### src/rtl/mem_port_arbiter.sv
// mem_port_arbiter
//   Shares one single-ported unified RAM between instruction fetch (imem side)
//   and the memory stage (dmem side). Stores are captured into a one-entry
//   buffer and drained ahead of loads, which gives read-after-write ordering.
//   Data-side traffic has priority. Fetch is forced through after
//   STARVE_LIMIT consecutive data grants have passed it by.
//   Only one RAM transaction is outstanding at a time.
//
// Ports
//   clk, reset       rising-edge clock, asynchronous active-high reset
//   imem_*           fetch read request (held until imem_rd_ready) and response
//   mem_addr         dmem address for loads and stores
//   mem_rd_*         load request (held until mem_rd_ready) and response
//   mem_wr_*         one-cycle store pulse with data and size (00 B, 01 H, 10 W)
//   wb_full          store buffer occupied
//   wb_overflow      sticky: a store was dropped because the buffer was full
//   ram_*            RAM side: one-cycle write strobe, read held until ram_rd_valid
module mem_port_arbiter #(
    parameter int unsigned ADDR_W       = 32,
    parameter int unsigned DATA_W       = 32,
    parameter int unsigned STARVE_LIMIT = 4
) (
    input  logic              clk,
    input  logic              reset,
    input  logic [ADDR_W-1:0] imem_addr,
    input  logic              imem_rd_enable,
    output logic [DATA_W-1:0] imem_rd_data,
    output logic              imem_rd_ready,
    input  logic [ADDR_W-1:0] mem_addr,
    input  logic              mem_rd_enable,
    output logic [DATA_W-1:0] mem_rd_data,
    output logic              mem_rd_ready,
    input  logic              mem_wr_enable,
    input  logic [DATA_W-1:0] mem_wr_data,
    input  logic [1:0]        mem_wr_size,
    output logic              wb_full,
    output logic              wb_overflow,
    output logic [ADDR_W-1:0] ram_addr,
    output logic              ram_wr_enable,
    output logic [DATA_W-1:0] ram_wr_data,
    output logic [1:0]        ram_wr_size,
    output logic              ram_rd_enable,
    input  logic [DATA_W-1:0] ram_rd_data,
    input  logic              ram_rd_valid
);

    localparam int unsigned       CNT_W = $clog2(STARVE_LIMIT + 1);
    localparam logic [CNT_W-1:0]  LIMIT = CNT_W'(STARVE_LIMIT);

    typedef enum logic [1:0] {IDLE, WR, RD_D, RD_I} state_t;

    state_t            state, state_next;
    logic [CNT_W-1:0]  starve_cnt, starve_cnt_next;
    logic              flushed, flushed_next;
    logic [ADDR_W-1:0] wb_addr, wb_addr_next;
    logic [DATA_W-1:0] wb_data, wb_data_next;
    logic [1:0]        wb_size, wb_size_next;
    logic              wb_full_next, wb_overflow_next;

    logic [DATA_W-1:0] imem_rd_data_next, mem_rd_data_next, ram_wr_data_next;
    logic              imem_rd_ready_next, mem_rd_ready_next;
    logic [ADDR_W-1:0] ram_addr_next;
    logic              ram_wr_enable_next, ram_rd_enable_next;
    logic [1:0]        ram_wr_size_next;

    logic imem_req, mem_req, starved;
    logic grant_data, grant_imem, wb_drain;

    // A requester whose ready pulse is high is still holding the enable of the
    // read that just finished; treating that as a fresh request would repeat it.
    assign imem_req = imem_rd_enable && !imem_rd_ready;
    assign mem_req  = mem_rd_enable && !mem_rd_ready;
    assign starved  = (starve_cnt == LIMIT) && imem_req;

    always_comb begin
        state_next         = state;
        flushed_next       = flushed;
        starve_cnt_next    = starve_cnt;
        imem_rd_data_next  = imem_rd_data;
        mem_rd_data_next   = mem_rd_data;
        imem_rd_ready_next = 1'b0;
        mem_rd_ready_next  = 1'b0;
        ram_addr_next      = ram_addr;
        ram_wr_enable_next = 1'b0;
        ram_wr_data_next   = ram_wr_data;
        ram_wr_size_next   = ram_wr_size;
        ram_rd_enable_next = ram_rd_enable;
        wb_addr_next       = wb_addr;
        wb_data_next       = wb_data;
        wb_size_next       = wb_size;
        wb_full_next       = wb_full;
        wb_overflow_next   = wb_overflow;
        grant_data         = 1'b0;
        grant_imem         = 1'b0;
        wb_drain           = 1'b0;

        case (state)
            IDLE: begin
                if (starved) begin
                    grant_imem = 1'b1;
                end else if (wb_full) begin
                    grant_data         = 1'b1;
                    state_next         = WR;
                    ram_wr_enable_next = 1'b1;
                    ram_addr_next      = wb_addr;
                    ram_wr_data_next   = wb_data;
                    ram_wr_size_next   = wb_size;
                end else if (mem_req) begin
                    grant_data         = 1'b1;
                    state_next         = RD_D;
                    ram_rd_enable_next = 1'b1;
                    ram_addr_next      = mem_addr;
                    flushed_next       = 1'b0;
                end else if (imem_req) begin
                    grant_imem = 1'b1;
                end
                if (grant_imem) begin
                    state_next         = RD_I;
                    ram_rd_enable_next = 1'b1;
                    ram_addr_next      = imem_addr;
                    flushed_next       = 1'b0;
                end
            end
            WR: begin
                wb_drain   = 1'b1;
                state_next = IDLE;
            end
            RD_D: begin
                // Once the enable drops the read is abandoned, even if re-raised.
                if (!mem_rd_enable) flushed_next = 1'b1;
                if (ram_rd_valid) begin
                    ram_rd_enable_next = 1'b0;
                    state_next         = IDLE;
                    if (mem_rd_enable && !flushed) begin
                        mem_rd_data_next  = ram_rd_data;
                        mem_rd_ready_next = 1'b1;
                    end
                end
            end
            RD_I: begin
                if (!imem_rd_enable) flushed_next = 1'b1;
                if (ram_rd_valid) begin
                    ram_rd_enable_next = 1'b0;
                    state_next         = IDLE;
                    if (imem_rd_enable && !flushed) begin
                        imem_rd_data_next  = ram_rd_data;
                        imem_rd_ready_next = 1'b1;
                    end
                end
            end
            default: state_next = IDLE;
        endcase

        if (!imem_rd_enable) begin
            starve_cnt_next = '0;
        end else if (grant_imem) begin
            starve_cnt_next = '0;
        end else if (grant_data && (starve_cnt != LIMIT)) begin
            starve_cnt_next = starve_cnt + CNT_W'(1);
        end

        // A drain completing this cycle frees the slot for a same-cycle store.
        if (wb_drain) wb_full_next = 1'b0;
        if (mem_wr_enable) begin
            if (!wb_full || wb_drain) begin
                wb_full_next = 1'b1;
                wb_addr_next = mem_addr;
                wb_data_next = mem_wr_data;
                wb_size_next = mem_wr_size;
            end else begin
                wb_overflow_next = 1'b1;
            end
        end
    end

    always_ff @(posedge clk or posedge reset) begin
        if (reset) begin
            state         <= IDLE;
            flushed       <= 1'b0;
            starve_cnt    <= '0;
            imem_rd_data  <= '0;
            mem_rd_data   <= '0;
            imem_rd_ready <= 1'b0;
            mem_rd_ready  <= 1'b0;
            ram_addr      <= '0;
            ram_wr_enable <= 1'b0;
            ram_wr_data   <= '0;
            ram_wr_size   <= '0;
            ram_rd_enable <= 1'b0;
            wb_addr       <= '0;
            wb_data       <= '0;
            wb_size       <= '0;
            wb_full       <= 1'b0;
            wb_overflow   <= 1'b0;
        end else begin
            state         <= state_next;
            flushed       <= flushed_next;
            starve_cnt    <= starve_cnt_next;
            imem_rd_data  <= imem_rd_data_next;
            mem_rd_data   <= mem_rd_data_next;
            imem_rd_ready <= imem_rd_ready_next;
            mem_rd_ready  <= mem_rd_ready_next;
            ram_addr      <= ram_addr_next;
            ram_wr_enable <= ram_wr_enable_next;
            ram_wr_data   <= ram_wr_data_next;
            ram_wr_size   <= ram_wr_size_next;
            ram_rd_enable <= ram_rd_enable_next;
            wb_addr       <= wb_addr_next;
            wb_data       <= wb_data_next;
            wb_size       <= wb_size_next;
            wb_full       <= wb_full_next;
            wb_overflow   <= wb_overflow_next;
        end
    end

endmodule

### config.mk
export PLATFORM = ihp-sg13g2
export DESIGN_NAME = mem_port_arbiter
export DESIGN_NICKNAME = d
export VERILOG_FILES = /design/src/rtl/mem_port_arbiter.sv
export SDC_FILE = /design/constraint.sdc
export NUM_CORES = 1
export LEC_CHECK = 0
export BUFFER_PORTS_ARGS = -buffer_cell sg13g2_buf_2
export CORE_ASPECT_RATIO = 1.75
export CORE_UTILIZATION = 45
export CTS_BUF_LIST = sg13g2_buf_16
export DETAILED_ROUTE_END_ITERATION = 7
export HOLD_SLACK_MARGIN = 0.1
export PLACE_DENSITY = 0.74
export SYNTH_ARGS = -nofsm -noshare
export SYNTH_HDL_FRONTEND = slang
export SYNTH_SLANG_ARGS = --single-unit
### constraint.sdc
create_clock -name clk -period 4.5 [get_ports clk]
set_input_delay 0.9 -clock clk [delete_from_list [all_inputs] [get_ports clk]]
set_output_delay 0.9 -clock clk [all_outputs]
set_load 0.05 [all_outputs]
# == Word-level counts from Yosys, hierarchy flattened ==
# Cells that the tools add are included.
# classes
bitwise,2
n_eq_ne,14
muxes,49
addsub,1
reduce_logical,25
# ops
operator,n
$mux 32,4
$mux 1,34
$reduce_and 3->1,5
$ne 3x3->1 const B,4
$mux 2,5
$mux 3,3
$logic_and 1x1->1,6
$pmux 2 s3,1
$reduce_and 6->1,1
$reduce_bool 3->1,2
$reduce_and 5->1,1
$eq 2x2->1 const B,2
$logic_not 1->1,4
$ne 2x1->1 const B,2
$ne 2x2->1 const B,2
$ne 4x4->1 const B,1
$reduce_and 2->1,2
$add 3x1->3 const B,1
$eq 3x3->1 const B,1
$ne 3x1->1 const B,1
$pmux 1 s3,1
$eq 2x1->1 const B,1
$logic_not 2->1,1
$not 1->1,2
4 further kinds,4
# word_totals
input_bits,136
out_inout_bits,136
reg_bits,208
wordCells,108

# == Depth between registers and ports, before layout ==
# depth
word_depth,10
mapped_depth,9
depth_no_buf,5

# == Worst setup path before layout ==
# No wires, ideal clock.
# synth_timing
path_type,input-to-reg
from,input imem_rd_enable
to,register ram_wr_data[10]
setup_slack_ns,2.717
path_stages,8
required_time_ns,4.377
arrival_ns,1.659
setup_time_ns,0.123
n_path_buf,4
cell_sequence,buf_8 -> nor2b_2 -> nand3_1 -> buf_2 -> and3_2 -> buf_8 -> buf_8 -> mux2_1
# synth_between
elab_chain_len,4
# synth_lines
element,line,text
from (decl),26,"input logic imem_rd_enable,"
$logic_and 1x1->1,71,assign imem_req = imem_rd_enable && !imem_rd_ready;
$logic_and 1x1->1,73,assign starved = (starve_cnt == LIMIT) && imem_req;
$not 1->1 (no source line),-,
$reduce_and 3->1 (no source line),-,
to (signal assigned),205,ram_wr_data <= ram_wr_data_next;
to (decl),40,"output logic [DATA_W-1:0] ram_wr_data,"
# No other way between the ends.
# A chain may end at the register's enable or synchronous reset.

# == Worst setup path after layout ==
# layout_timing
from,input imem_rd_enable
to,register ram_wr_data[21]
# Same word-level chain as after synthesis.

==> metrics.csv <==
metric,value,unit
grt_pass1_wl,48540,um
cts_setup_buffers,0,
synthMuxAreaShare,20.09,%
ys_seq_area_share,62.67,%
die_h,286.5,um
slew_viol_final,0,
diodes,0,
synth_common_cells,"dfrbpq_1 (208), mux2_1 (180), o21ai_1 (51)",
syn_avg_cell_area,23.84,um2
critical-path-top-delay-family,simple AND/OR/NAND/NOR gates,
outcome,"finished, final reports clean",
p_leak,1124,nW
crit_type,in2reg,
die_area,51190,um2
maxCapViolations,0,
vias,6121,
syn_area,16260,um2
crit_buf_inv,4,
cts.sink_count,208,
first_pass_iters,4,
postCtsResizedCells,0,
synth_seq_cells,208,
crit_required,4.62,ns
tightestPinTransition,0.4958,ns
utilization,56.75,%
overflow,0,
path_depth,8,
synth_compound_area_share,7.650,%
synth-simple-area-share,5.077,%
grt_pass1_vias,6645,
synth_area_leaders,"dfrbpq_1 (63%), mux2_1 (20%), o21ai_1 (2.8%), a21oi_1 (1.9%), buf_8 (1.7%)",
holdPathStages,2,
io_pins,272,
slowest_stage,nand3_1,
synth_comb_area_leader,multiplexers,
fin_cells,1026,
cp-end-kind,flop,
powerDensity,410.2,nW/um2
clk_latency,0.24,ns
hold_viol_final,0,
synth_top_cell_by_area,dfrbpq_1,
max_freq,427.1,MHz
yosysTopAreaCellShare,62.67,%
yosys_warnings,1,
vdd_drop_max,3.863,mV
place_hpwl,26490,um
reg2regPathDepth,7,
skew,0.005311,ns
clk_pin_slew,0.02,ns
tritoncts,done,
root_buffer,buf_16,
syn-num-nets,818,
die_x,178.7,um
rows,66,
syn-instance-count,682,
num_tap_cells,0,
antenna_left,0,
area_growth,24.55,%
start_kind,input pin,
core,35690,um2
clk_path_buf_depth,3,
drc,0,
drt_wl_total,32850,um
cts_made_buffers,31,
fin_ws,2.159,ns
setup_violations,0,
synth_most_common_cell,dfrbpq_1,
nets,1162,
post_synth_num_cell_types,25,
start_util,45.57,%
cp_cell_sequence,"buf_2, nor2b_2, nand3_1, and3_2, buf_1, buf_1, buf_1, mux2_1",
grt_max_degree,9,
synth_ff_type,dfrbpq_1,
path_max_fanout,8,
drv_fanout,0,
dp_slack,1.908,ns
drt-wirelength-per-cell,32.02,um
min_period,2.341,ns
viasPerCell,5.966,
cpMostUsedCell,buf_1,
fin_total_pwr,8.308,mW
cts_hold_buf,0,
track_usage,8.322,%
arrival,2.47,ns
slowest_delay,0.33,ns
hold_class,reg2reg,
antenna_found_initial,0,
portBuffers,271,
dp_cells,993,
timing.final.crit_share,52.03,%
cts_max_level,2,
maxSlewHeadroom,80.23,%
grt_setup_unrepaired,false,
synth_xor_area_share,0,%
fill_cells,1814,
layout-drive-gt1-share,30.21,%
drt-initial-drc-count,315,
fin_tns_setup,0,ns
routabilityCongestion,0.5845,
==> per-stage QoR <==
| step | hold slack, ns | instance area (um2) |
|---|---|---|
| floorplan | 0.2792 | 16260 |
| global placement | 0.2712 | 18760 |
| detailed placement | 0.2761 | 18760 |
| CTS | 0.2835 | 20250 |
| global route | 0.2932 | 20250 |
| finish | 0.2781 | 20250 |
==> kinds of logic (layout without fill, tap and decap cells) <==
kind of cell,Yosys count,after routing
AO/OA/AOI/OAI,125,125
buffers and inverters,71,415
flip-flops,208,208
multiplexers,180,180
AND/OR/NAND/NOR,98,98
==> state kept, by name, summed over array words and instances (netlist names) <==
register and flops:
imem_rd_data 32, mem_rd_data 32, ram_addr 32, ram_wr_data 32, wb_addr 32, wb_data 32
starve_cnt 3, ram_wr_size 2, state 2, wb_size 2, flushed 1, imem_rd_ready 1
mem_rd_ready 1, ram_rd_enable 1, ram_wr_enable 1, wb_full 1, wb_overflow 1
==> layout by cell type (no fill, tap or decap), types with 2 or more instances in the layout <==
cell,Yosys,final
buf_1,12,88
nor2_1,18,18
nor2b_1,3,3
mux2_1,180,180
buf_16,0,33
nand2_1,24,24
and2_1,2,2
a21o_1,21,21
or2_1,18,18
o21ai_1,51,51
nand3_1,4,4
dfrbpq_1,208,208
nand2b_1,4,4
a22oi_1,19,19
inv_1,22,21
nor3_1,20,20
buf_2,21,271
a21oi_1,34,34
==> final timing paths <==
| kind | from | to | slack [ns] |
|---|---|---|---|
| max reg2reg | state[0]$_DFFE_PP0P_ | wb_addr[21]$_DFFE_PP0P_ | 2.64 |
| min | ram_addr[17]$_DFFE_PP0P_ | ram_addr[17]$_DFFE_PP0P_ | 0.28 |
| max | imem_rd_enable | ram_wr_data[21]$_DFFE_PP0P_ | 2.16 |
| min in group asynchronous | reset | ram_wr_data[10]$_DFFE_PP0P_ | 0.95 |
| min reg2reg | ram_addr[17]$_DFFE_PP0P_ | ram_addr[17]$_DFFE_PP0P_ | 0.28 |
| max in group asynchronous | reset | mem_rd_data[25]$_DFFE_PP0P_ | 2.48 |
==> cell type report <==
class | instances | area (um2) | share of cell area, %
Sequential cell | 208 | 10190 | 50.31
Clock buffer | 33 | 1497 | 7.391
Multi-Input combinational cell | 403 | 5336 | 26.35
Timing Repair Buffer | 359 | 3097 | 15.29
Inverter | 23 | 132.5 | 0.6540
==> worst min-delay path: stages, from the launching register on <==
cell      delay (ns)
dfrbpq_1        0.17
nand2_1         0.03
o21ai_1         0.04
==> per-layer routing <==
layer	global-route usage, %	routed length [um]	vias to the layer above	share of wire, %
Metal4	0.1210	615	0	1.9
Metal1	-	-	3256	-
Metal2	20.58	17370	2767	53
Metal3	13.23	14860	98	45
Metal5	0	0	-	0
==> where the power goes <==
group	total [mW]	switching [mW]	internal (mW)
Combinational	2.73	1.63	1.10
Clock	1.58	0.512	1.07
Sequential	4.00	0.285	3.72
Power figures use the tool's default switching activity.
